### src/rtl/yo6530_pkg.sv
// yo6530_pkg: shared types, widths and decode helpers for the 6530 bus interface.
package yo6530_pkg;

   localparam int ADDR_W  = 10;
   localparam int DATA_W  = 8;
   localparam int RAM_A_W = 6;
   localparam int IO_A_W  = 4;

   typedef enum logic [1:0] {SEL_NONE, SEL_ROM, SEL_RAM, SEL_IO} sel_t;
   typedef enum logic [1:0] {IDLE, WAIT, DRIVE, WHOLD} state_t;

   // The bit just above the RAM address field picks RAM versus I/O.
   function automatic sel_t decode_sel(input logic rs0, input logic io_bit);
      return rs0 ? SEL_ROM : (io_bit ? SEL_IO : SEL_RAM);
   endfunction

   function automatic logic [2:0] sel_onehot(input sel_t s);
      return {s == SEL_ROM, s == SEL_RAM, s == SEL_IO};
   endfunction

endpackage

### src/rtl/yo6530_phi2_sync.sv
// yo6530_phi2_sync: synchronises phi2 into clk and emits one-cycle rise/fall pulses.
module yo6530_phi2_sync #(
   parameter int SYNC_STAGES = 2
) (
   input  logic clk,
   input  logic rst_n,
   input  logic phi2,
   output logic rise,
   output logic fall
);

   logic [SYNC_STAGES-1:0] sr;
   logic                   q;

   always_ff @(posedge clk or negedge rst_n) begin
      if (!rst_n) begin
         sr <= '0;
         q  <= 1'b0;
      end else begin
         sr <= {sr[SYNC_STAGES-2:0], phi2};
         q  <= sr[SYNC_STAGES-1];
      end
   end

   assign rise = sr[SYNC_STAGES-1] & ~q;
   assign fall = ~sr[SYNC_STAGES-1] & q;

endmodule

### src/rtl/yo6530_bus_if.sv
// yo6530_bus_if: 6502-side bus interface for the 6530 ROM/RAM/IO blocks.
// Define YO6530_BUS_CONFLICT_DET_EN to add the sticky bus_conflict output.
module yo6530_bus_if import yo6530_pkg::*; #(
   parameter int RD_LATENCY  = 1,
   parameter int SYNC_STAGES = 2
) (
   input  logic              clk,
   input  logic              rst_n,
   input  logic              phi2,
   input  logic              cs,
   input  logic              rw,
   input  logic              rs0,
   input  logic [ADDR_W-1:0] a,
   input  logic [DATA_W-1:0] d_in,
   output logic [DATA_W-1:0] d_out,
   output logic              d_oe,
   output logic              rom_en,
   output logic              ram_en,
   output logic              io_en,
   output logic [ADDR_W-1:0] addr_q,
   output logic [DATA_W-1:0] wr_data,
   output logic              ram_we,
   output logic              io_we,
   input  logic              rom_oe,
   input  logic              ram_oe,
   input  logic              io_oe,
   input  logic [DATA_W-1:0] rom_do,
   input  logic [DATA_W-1:0] ram_do,
   input  logic [DATA_W-1:0] io_do
`ifdef YO6530_BUS_CONFLICT_DET_EN
   ,
   output logic              bus_conflict
`endif
);

   localparam logic [1:0] LAT_LAST = 2'(RD_LATENCY - 1);

   state_t            state;
   sel_t              sel, dec;
   logic [1:0]        cnt;
   logic              rise, fall, sel_oe;
   logic [DATA_W-1:0] sel_do;

   yo6530_phi2_sync #(.SYNC_STAGES(SYNC_STAGES)) u_sync (
      .clk  (clk),
      .rst_n(rst_n),
      .phi2 (phi2),
      .rise (rise),
      .fall (fall)
   );

   always_comb begin
      dec    = decode_sel(rs0, a[RAM_A_W]);
      sel_oe = sel == SEL_ROM ? rom_oe : sel == SEL_RAM ? ram_oe : sel == SEL_IO ? io_oe : 1'b0;
      sel_do = sel == SEL_ROM ? rom_do : sel == SEL_RAM ? ram_do : sel == SEL_IO ? io_do : '0;
   end

   // A rise always restarts the access, whatever state the FSM was in.
   always_ff @(posedge clk or negedge rst_n) begin
      if (!rst_n) begin
         state                   <= IDLE;
         sel                     <= SEL_NONE;
         cnt                     <= '0;
         addr_q                  <= '0;
         wr_data                 <= '0;
         d_out                   <= '0;
         d_oe                    <= 1'b0;
         {rom_en, ram_en, io_en} <= '0;
         ram_we                  <= 1'b0;
         io_we                   <= 1'b0;
      end else begin
         ram_we <= 1'b0;
         io_we  <= 1'b0;
         if (rise) begin
            d_oe  <= 1'b0;
            d_out <= '0;
            if (cs) begin
               state                   <= rw ? WAIT : WHOLD;
               sel                     <= dec;
               addr_q                  <= a;
               cnt                     <= '0;
               {rom_en, ram_en, io_en} <= sel_onehot(dec);
            end else begin
               state                   <= IDLE;
               {rom_en, ram_en, io_en} <= '0;
            end
         end else begin
            case (state)
               WAIT: begin
                  if (fall) begin
                     state                   <= IDLE;
                     {rom_en, ram_en, io_en} <= '0;
                  end else if (cnt == LAT_LAST) begin
                     state <= DRIVE;
                  end else begin
                     cnt <= cnt + 2'd1;
                  end
               end
               DRIVE: begin
                  if (fall) begin
                     state                   <= IDLE;
                     d_oe                    <= 1'b0;
                     d_out                   <= '0;
                     {rom_en, ram_en, io_en} <= '0;
                  end else begin
                     d_oe  <= sel_oe;
                     d_out <= sel_oe ? sel_do : '0;
                  end
               end
               WHOLD: begin
                  if (fall) begin
                     state                   <= IDLE;
                     wr_data                 <= d_in;
                     ram_we                  <= sel == SEL_RAM;
                     io_we                   <= sel == SEL_IO;
                     {rom_en, ram_en, io_en} <= '0;
                  end
               end
               default: ;
            endcase
         end
      end
   end

`ifdef YO6530_BUS_CONFLICT_DET_EN
   logic [2:0] oes;

   assign oes = {rom_oe, ram_oe, io_oe};

   // oes & (oes - 1) is non-zero exactly when more than one OE is high.
   always_ff @(posedge clk or negedge rst_n) begin
      if (!rst_n)
         bus_conflict <= 1'b0;
      else if ((oes & (oes - 3'd1)) != 3'd0 ||
               (state == DRIVE && (oes & ~{rom_en, ram_en, io_en}) != 3'd0))
         bus_conflict <= 1'b1;
   end
`endif

endmodule
### config.mk
export PLATFORM = asap7
export DESIGN_NAME = yo6530_bus_if
export DESIGN_NICKNAME = d
export VERILOG_FILES = /design/src/rtl/yo6530_pkg.sv /design/src/rtl/yo6530_phi2_sync.sv /design/src/rtl/yo6530_bus_if.sv
export SDC_FILE = /design/constraint.sdc
export NUM_CORES = 1
export LEC_CHECK = 0
export ABC_CLOCK_PERIOD_IN_PS = 210
export BUFFER_PORTS_ARGS = -buffer_cell BUFx4_ASAP7_75t_R
export CAP_MARGIN = 30
export CORE_ASPECT_RATIO = 1.4
export CORE_MARGIN = 1
export CORE_UTILIZATION = 40
export CORNER = TC
export DETAILED_ROUTE_END_ITERATION = 8
export MAX_ROUTING_LAYER = M5
export PLACE_DENSITY = 0.68
export SYNTH_ARGS = -nofsm -noshare
export SYNTH_HDL_FRONTEND = slang
export SYNTH_SLANG_ARGS = --single-unit
### constraint.sdc
# times in ps, capacitances in fF
create_clock -name clk -period 210 [get_ports clk]
set_clock_uncertainty 20 [all_clocks]
set_input_delay 42 -clock clk [delete_from_list [all_inputs] [get_ports clk]]
set_output_delay 42 -clock clk [all_outputs]
set_load 2 [all_outputs]
Yosys cells after proc, flatten, opt, wreduce, memory -nomap -nowiden
Cells that the tools add are included.
{"block": "totals", "reg_bits": 41, "latch_bits": 0, "ram_bits": 0, "romBits": 0, "output_inout_bits": 32, "wordCells": 88, "n_memories": 0}
{"block": "op_classes", "add_sub_neg": 1, "multipliers": 0, "div": 0, "order_cmp": 0, "eq_ne": 14, "n_shift": 0, "mux": 41, "bitwise_logic": 5, "reduce_logical": 13}
{"operator": "$mux 8", "n": 7}
{"operator": "$mux 2", "n": 12}
{"operator": "$mux 1", "n": 21}
{"operator": "$eq 2x2->1 const B", "n": 6}
{"operator": "$reduce_bool 2->1", "n": 4}
{"operator": "$eq 2x1->1 const B", "n": 3}
{"operator": "$ne 2x2->1 const B", "n": 3}
{"operator": "$reduce_and 3->1", "n": 2}
{"operator": "$ne 4x4->1 const B", "n": 1}
{"operator": "$pmux 2 s2", "n": 1}
{"operator": "$reduce_and 2->1", "n": 2}
{"operator": "$reduce_and 4->1", "n": 1}
{"operator": "$ne 3x1->1 const B", "n": 1}
{"operator": "$not 1->1", "n": 3}
{"operator": "$reduce_bool 3->1", "n": 1}
{"operator": "$reduce_or 3->1", "n": 1}
{"operator": "$add 2x1->2 const B", "n": 1}
{"operator": "$and 1x1->1", "n": 2}
{"operator": "$logic_not 2->1", "n": 1}
{"operator": "$reduce_or 2->1", "n": 1}

Depth between registers and ports, before layout
Gate-level depths: netlist of the first run.
{"block": "logic_depth", "word_depth": 8, "mapped_depth": 5, "ltp_nobuf": 4}

Modules after synthesis
Synthesis of the first run repeated with hierarchy kept, for this count alone.
{"block": "hier_totals", "hier_cells": 222, "hier_area_um2": 30.516}
{"module": "yo6530_bus_if", "instances": 1, "cells_each": 214, "area_per_inst_um2": 28.970}
{"module": "yo6530_phi2_sync", "instances": 1, "cells_each": 8, "area_per_inst_um2": 1.545}

Worst setup path after synthesis of the first run
Ideal clock, no wire load.
{"block": "synth_path", "path_type": "register -> register", "startpoint": "register u_sync.q", "endpoint": "register cnt[1]", "setup_time_ps": 18.9, "arrival_ps": 192.6, "required_time_ps": 171.1, "setup_slack_ps": -21.5, "path_stages_with_launch": 5, "path_buffers": 0, "synth_period_minus_slack_ps": 231.5, "path_cell_list": "DFFASRHQNx1 -> XNOR2x2 -> NAND3x1 -> AO22x1 -> OA21x2"}
{"block": "synth_via", "elab_chain_cells": 4, "word_cells_on_any_way": 9, "classes_between": "3 x eq/ne; 1 x mux; 3 x bitwise; 2 x reduce/logical"}
{"element": "start, declared", "line_no": "yo6530_phi2_sync.sv:13", "rtl": "logic q;"}
{"element": "start signal, assigned", "line_no": "yo6530_phi2_sync.sv:21", "rtl": "q <= sr[SYNC_STAGES-1];"}
{"element": "$not 1->1", "line_no": "yo6530_phi2_sync.sv:25", "rtl": "assign rise = sr[SYNC_STAGES-1] & ~q;"}
{"element": "$and 1x1->1", "line_no": "yo6530_phi2_sync.sv:25"}
{"element": "$ne 2x2->1 (no line) or $reduce_bool 2->1 (tied branches)"}
{"element": "$reduce_and 4->1 (no line)"}
{"element": "end signal, assigned", "line_no": "yo6530_bus_if.sv:96", "rtl": "cnt <= cnt + 2'd1;"}
{"element": "end, declared", "line_no": "yo6530_bus_if.sv:40", "rtl": "logic [1:0] cnt;"}
Parallel ways exist; a longest one is shown, timed or not.
A chain may end at the register's enable or synchronous reset.

Final worst setup path of the first run
{"block": "layout_path", "startpoint": "register sel[1]", "endpoint": "register d_out[5]"}
{"block": "layout_via", "elab_chain_cells": 8, "word_cells_on_any_way": 13, "classes_between": "3 x eq/ne; 10 x mux"}
{"element": "start, declared", "line_no": "yo6530_bus_if.sv:39", "rtl": "sel_t sel, dec;"}
{"element": "start signal, assigned", "line_no": "yo6530_bus_if.sv:62", "rtl": "sel <= SEL_NONE;"}
{"element": "start signal, assigned", "line_no": "yo6530_bus_if.sv:79", "rtl": "sel <= dec;"}
{"element": "$eq 2x2->1", "line_no": "yo6530_bus_if.sv:54, yo6530_bus_if.sv:55"}
{"element": "$mux 8 or $mux 1 (tied branches) (3 in a row)", "line_no": "yo6530_bus_if.sv:55, yo6530_bus_if.sv:54"}
{"element": "$mux 8 (*)", "line_no": "yo6530_bus_if.sv:107", "rtl": "d_out <= sel_oe ? sel_do : '0;"}
{"element": "$mux 8 (*)", "line_no": "yo6530_bus_if.sv:100", "rtl": "if (fall) begin"}
{"element": "$mux 8 (*)", "line_no": "yo6530_bus_if.sv:88", "rtl": "case (state)"}
{"element": "$mux 8 (*)", "line_no": "yo6530_bus_if.sv:74", "rtl": "if (rise) begin"}
{"element": "end signal, assigned", "line_no": "yo6530_bus_if.sv:107"}
{"element": "end, declared", "line_no": "yo6530_bus_if.sv:15", "rtl": "output logic [DATA_W-1:0] d_out,"}
Mark *: on every way between the ends. The rest lies on a longest branch, timed or not. The select of a mux whose other input is x is not followed.

==> results.txt, run 1 <==
Post-synthesis sequential area ratio: 54.0%
Hold WC Path Type: input port to register
Number of max-cap violations: 0
Post-synth top flop: DFFASRHQNx1
Antenna-violating nets left: 0
Hold Slack: 5.46 ps
Final period util: 114%
Setup Crit Path Kind: register to register
LEAKAGE: 40.6 nW
Post-synth top area share: 54.0%
Max Clock Freq: 4180 MHz
Die area: 110 µm²
First-pass GRT wire length: 1.09 mm
M2 wire length: 247 µm
Iteration-0 DRC Markers: 39
Clock Path Buffers: 2
Slowest-stage cell, CP: DFFASRHQNx1
Vias in the first global route: 2373
Clock latency on the worst-skew pair: 54 ps
GRT Overall Usage: 9.96%
Critical Path Fanout Max: 7
M4 wire len: 54 µm
Drt pass-1 iters: 3
Synth area leaders: DFFASRHQNx1 54%, AND2x2 8.5%, AO21x1 6.7%
CP peak stage delay: 76 ps
Most frequent cells in the layout: 50 x BUFx4, 41 x DFFASRHQNx1, 41 x TIEHIx1
CTS tree: built
Finish-stage setup viols: 69
Arr. time, crit path: 271 ps
Clock share of power: 18.2%
Pwr/cell area: 13900 nW/µm²
Die height: 12.0 µm
Relative slew slack: 42.3%
Max Slew Vio Count: 0
Sink Count: 41
Core area: 69.3 µm²
Worst-case vdd ir drop: 3.76 mV
Mean Syn Cell Area: 0.146 µm²
Final Instance Area: 47.9 µm²
Reg-to-reg slack, setup: -29 ps
Die Wd: 9.17 µm
Hold Violations, Final: 0
Avg WL per Cell: 1.51 µm
Final WL: 685 µm
Cells after Synth: 197
# port buffers: 82
Largest net degree at the start of global routing: 42
Fillers: 347
Sequential cell area: 15.5 µm²
Final min period: 239 ps
Outcome: finished with violations
Final core utilization: 69.1%
Vias per inst: 5.43
GR Overflow Total: 0
Initial core utilization: 41.5%
Logic pwr share: 47.8%
Flop pwr share: 34.0%
Sw Ratio: 31.9%
Fin worst setup slack: -29.4 ps
Row count: 36
TritonCTS Buffers: 5
Final nets: 433
Critical Path RT: 241 ps
DR vias: 2466
CP Launch Type: register
Ys Warns: 1
CP cell instances: BUFx3, AND2x4, AO21x1, AO22x2, AO32x1
Failing checks: negative setup slack
Share of cells above drive strength 1: 53.7%
Crit. End Element: register
Worst-path clk slew: 36 ps
Count of cell types in the netlist: 27
Netlist Area Pre-Place: 28.8 µm²
Synth-to-Final Area Change: 66.4%
Worst-margin pin slew: 184 ps
Yosys reg bits: 41
Root buf cell: BUFx2
I/O pin count: 83
# diodes: 0
WL M3: 334 µm
Area leader, netlist: DFFASRHQNx1
GPL Wtd Cong: 0.589
Setup repair after global routing missed its margin: true
Drt drc: 0
Post-placement cell area: 42.6 µm²
Most common cell after layout, fill and taps aside: BUFx4
Placed wire-length estimate: 514 µm
Sw Pwr: 212 µW
H-tree Lvls: 2
Ys async rst share: 100%
Internal: 453 µW
Area occupied by multi-input gates: 11.7 µm²
-- flip-flops by register name, indices dropped and copies added, names as in the netlist --
name	cells
cnt	2
u_sync.sr	2
sel	2
io_we	1
wr_data	8
io_en	1
u_sync.q	1
ram_en	1
ram_we	1
state	2
d_oe	1
d_out	8
addr_q	10
rom_en	1
-- critical path, delay by kind of cell, from the launching register on --
family	cells	cell delay (ps)
compound gates	3	87
buf+inv	1	32
flops	1	76
simple gates	1	21
-- layout make-up --
| cell class | instances | area share, % |
|---|---|---|
| Sequential cell | 41 | 32.5 |
| Timing Repair Buffer | 141 | 28.9 |
| Multi-Input combinational cell | 105 | 24.4 |
| Inverter | 46 | 4.57 |
| Tap cell | 72 | 4.38 |
| Tie cell | 41 | 3.74 |
| Clock buffer | 6 | 1.19 |
| Timing Repair inverter | 1 | 0.183 |
| Clock inverter | 1 | 0.152 |
-- cells in the mapped netlist (2+ instances only) --
| cell type | n |
|---|---|
| AND2x2 | 28 |
| AND3x1 | 3 |
| AO21x1 | 22 |
| AO21x2 | 7 |
| AO22x1 | 9 |
| AO22x2 | 2 |
| AO32x1 | 12 |
| BUFx3 | 2 |
| BUFx6f | 2 |
| DFFASRHQNx1 | 41 |
| INVx1 | 44 |
| INVx4 | 2 |
| NAND2x1 | 2 |
| NOR2x1 | 2 |
| OA21x2 | 5 |
| OR3x1 | 3 |
-- metrics by stage --
step                      setup TNS [ps]  power (mW)  std cells  setup WS [ps]
after floorplan                     -345       0.375        237          -15.9
after global placement              -470       0.482        404          -20.6
after detailed placement            -528       0.484        404          -24.2
after CTS                           -881       0.635        435          -27.0
after global routing               -1391       0.689        454          -34.8
final                               -914       0.666        454          -29.4
-- worst paths after layout --
path	cells after the start	end	start
hold / removal	3	addr_q[1]	a[1]
min in group asynchronous	3	addr_q[9]	rst_n
setup / recovery	5	d_out[5]	sel[1]
max in group asynchronous	3	d_out[3]	rst_n
hold reg to reg	1	u_sync.sr[1]	u_sync.sr[0]
setup reg to reg	5	d_out[5]	sel[1]
-- power by group through the flow --
stage / clock [mW] / combinational, mW / sequential, mW
after global routing: 0.129 / 0.332 / 0.228
after detailed placement: 0 / 0.252 / 0.232
after floorplan: 0 / 0.143 / 0.232
final: 0.121 / 0.318 / 0.226
after global placement: 0 / 0.251 / 0.231
after CTS: 0.122 / 0.287 / 0.225
-- logic make-up after synthesis --
kind of cell / Yosys count / share of synthesized area [%]
compound gates: 60 / 22.1
buf+inv: 51 / 9.17
simple gates: 43 / 14.0
flops: 41 / 54.0
xor+xnor: 1 / 0.557
other cells: 1 / 0.152
-- routing by layer --
metal  up-vias  track usage (%)  share of wire, %
M1         974                -                 -
M2        1311             15.4                36
M3         137             15.5                49
M4          44             2.77               7.9
M5           0             3.72               7.2
M6           0                -                 0
M7           -                -                 0
-- repair_timing --
item                                    4_1_cts  5_1_grt
hold buffers                                 15        7
endpoints found under the setup margin       70       70
setup buffers                                 8       10
endpoints found under the hold margin        54        7
resized for setup                            39       11
cloned                                        1        2
pin swaps                                    11        2
No activity file was read; power rests on OpenSTA's default activity.
==> run 2: changes to the inputs <==
--- a/config.mk
+++ b/config.mk
@@ -13,6 +13,7 @@
 export CORE_UTILIZATION = 40
 export CORNER = TC
 export DETAILED_ROUTE_END_ITERATION = 8
+export HOLD_SLACK_MARGIN = 10.0
 export MAX_ROUTING_LAYER = M5
 export PLACE_DENSITY = 0.68
 export SYNTH_ARGS = -nofsm -noshare
==> results.txt, run 2 (synthesis results as in run 1) <==
Most common cell after layout, fill and taps aside: BUFx4
CP cell instances: BUFx3, AND2x4, AO21x1, AO22x2, AO32x1
Pwr/cell area: 13600 nW/µm²
Area occupied by multi-input gates: 11.7 µm²
Total negative slack: -914 ps
Placed wire-length estimate: 514 µm
Worst R2R Path Depth: 5
Clock Path Buffers: 2
DR vias: 2545
Largest regs: addr_q: 10 flops, d_out: 8 flops, wr_data: 8 flops
Initial core utilization: 41.5%
Hold WC Path Type: input port to register
Synth-to-Final Area Change: 71.2%
Worst-margin pin slew: 196 ps
TritonCTS Buffers: 5
Hold Slack: 14.7 ps
Outcome: finished with violations
CTS tree: built
I/O pin count: 83
Worst-case vdd ir drop: 3.87 mV
Pre-CTS WS: -24.2 ps
First-pass GRT wire length: 1.12 mm
Worst setup startpoint: sel[1]
# diodes: 0
Dpl cells: 404
Arr. time, crit path: 270 ps
Avg WL per Cell: 1.52 µm
# port buffers: 82
Setup repair after global routing missed its margin: true
Sequential cell area: 15.5 µm²
Die height: 12.0 µm
Relative slew slack: 38.6%
Slowest-stage cell, CP: DFFASRHQNx1
Reg-to-reg slack, setup: -29 ps
CP Launch Type: register
Drt pass-1 iters: 4
H-tree Lvls: 2
Critical Path RT: 241 ps
Max Clock Freq: 4180 MHz
Final min period: 239 ps
Vias in the first global route: 2475
Drt drc: 0
GRT Overall Usage: 10.2%
Critical R2R Launch: sel[1]
Most frequent cells in the layout: 50 x BUFx4, 46 x BUFx2, 41 x DFFASRHQNx1, 41 x TIEHIx1, 40 x INVx1
Clock latency on the worst-skew pair: 55 ps
Finish-stage setup viols: 69
GPL Wtd Cong: 0.589
CP Capture Point: d_out[5]
Largest register FFs: 10
Final nets: 452
Sink Count: 41
Row count: 36
Critical Path Fanout Max: 7
Iteration-0 DRC Markers: 49
Die area: 110 µm²
Crit. End Element: register
Die Wd: 9.17 µm
Critical R2R Capture: d_out[5]
Core area: 69.3 µm²
Final WL: 721 µm
Failing checks: negative setup slack
Top reg by flops: addr_q
Largest net degree at the start of global routing: 42
Hold Violations, Final: 0
Final Non-Filler Cells: 473
Number of max-cap violations: 0
Share of cells above drive strength 1: 55.9%
Setup Crit Path Kind: register to register
GR Overflow Total: 0
Fin worst setup slack: -29.4 ps
LEAKAGE: 41.9 nW
Root buf cell: BUFx2
Vias per inst: 5.38
Antenna-violating nets left: 0
Fillers: 334
CP peak stage delay: 76 ps
Max Slew Vio Count: 0
Final period util: 114%
Worst-path clk slew: 36 ps
## run 2: changes by cell type in the layout (fill, tap and decap cells not counted)
cell | before | now
BUFx2 | 27 | 46
## run 2: stage by stage
step           util, %  power (mW)  area, µm²
5_1_grt           71.1       0.697       49.3
4_1_cts           68.6       0.642       47.5
3_3_place_gp      61.5       0.482       42.6
6_report          71.1       0.672       49.3
2_1_floorplan        -       0.375       31.1
3_5_place_dp      61.5       0.484       42.6
## run 2: worst min path at each step
stage,from,endpoint,cells after the start
4_1_cts,rs0,rom_en,3
5_1_grt,ram_do[7],d_out[7],3
6_report,ram_do[0],d_out[0],3
3_3_place_gp,u_sync.sr[0],u_sync.sr[1],1
3_5_place_dp,u_sync.sr[0],u_sync.sr[1],1
2_1_floorplan,rst_n,addr_q[0],0
## run 2: worst max-delay path: cells and delay by family, from the launching register on
family	cells	cell delay, ps
compound gates	3	87
flops	1	76
buf+inv	1	32
simple gates	1	21
## run 2: cell type report
| class | count | share of cell area [%] |
|---|---|---|
| well taps | 72 | 4.26 |
| clock buffers | 6 | 1.15 |
| flip-flops and latches | 41 | 31.5 |
| repair buffers | 160 | 30.9 |
| inverters | 46 | 4.44 |
| tie cells | 41 | 3.64 |
| multi-input cells | 105 | 23.7 |
| repair inverters | 1 | 0.178 |
| clock inverters | 1 | 0.148 |
## run 2: power by group
part,internal [mW],total [mW],switching [mW]
clock,0.0463,0.120,0.0742
sequential,0.213,0.226,0.0136
combinational,0.199,0.326,0.127
## run 2: repair_timing
action | in CTS | in global routing
hold buffers | 37 | 4
endpoints found under the hold margin | 65 | 3
gates resized for setup | 39 | 11
gates cloned | 1 | 2
endpoints found under the setup margin | 70 | 70
pin swaps | 11 | 3
setup buffers | 8 | 10
## run 2: layer usage
metal / global-route usage (%) / vias to the layer above / wire (µm)
M7: - / - / 0
M4: 2.84 / 47 / 53
M3: 16.1 / 135 / 358
M6: - / 0 / 0
M5: 3.79 / 0 / 51
M2: 15.5 / 1351 / 258
M1: - / 1012 / -
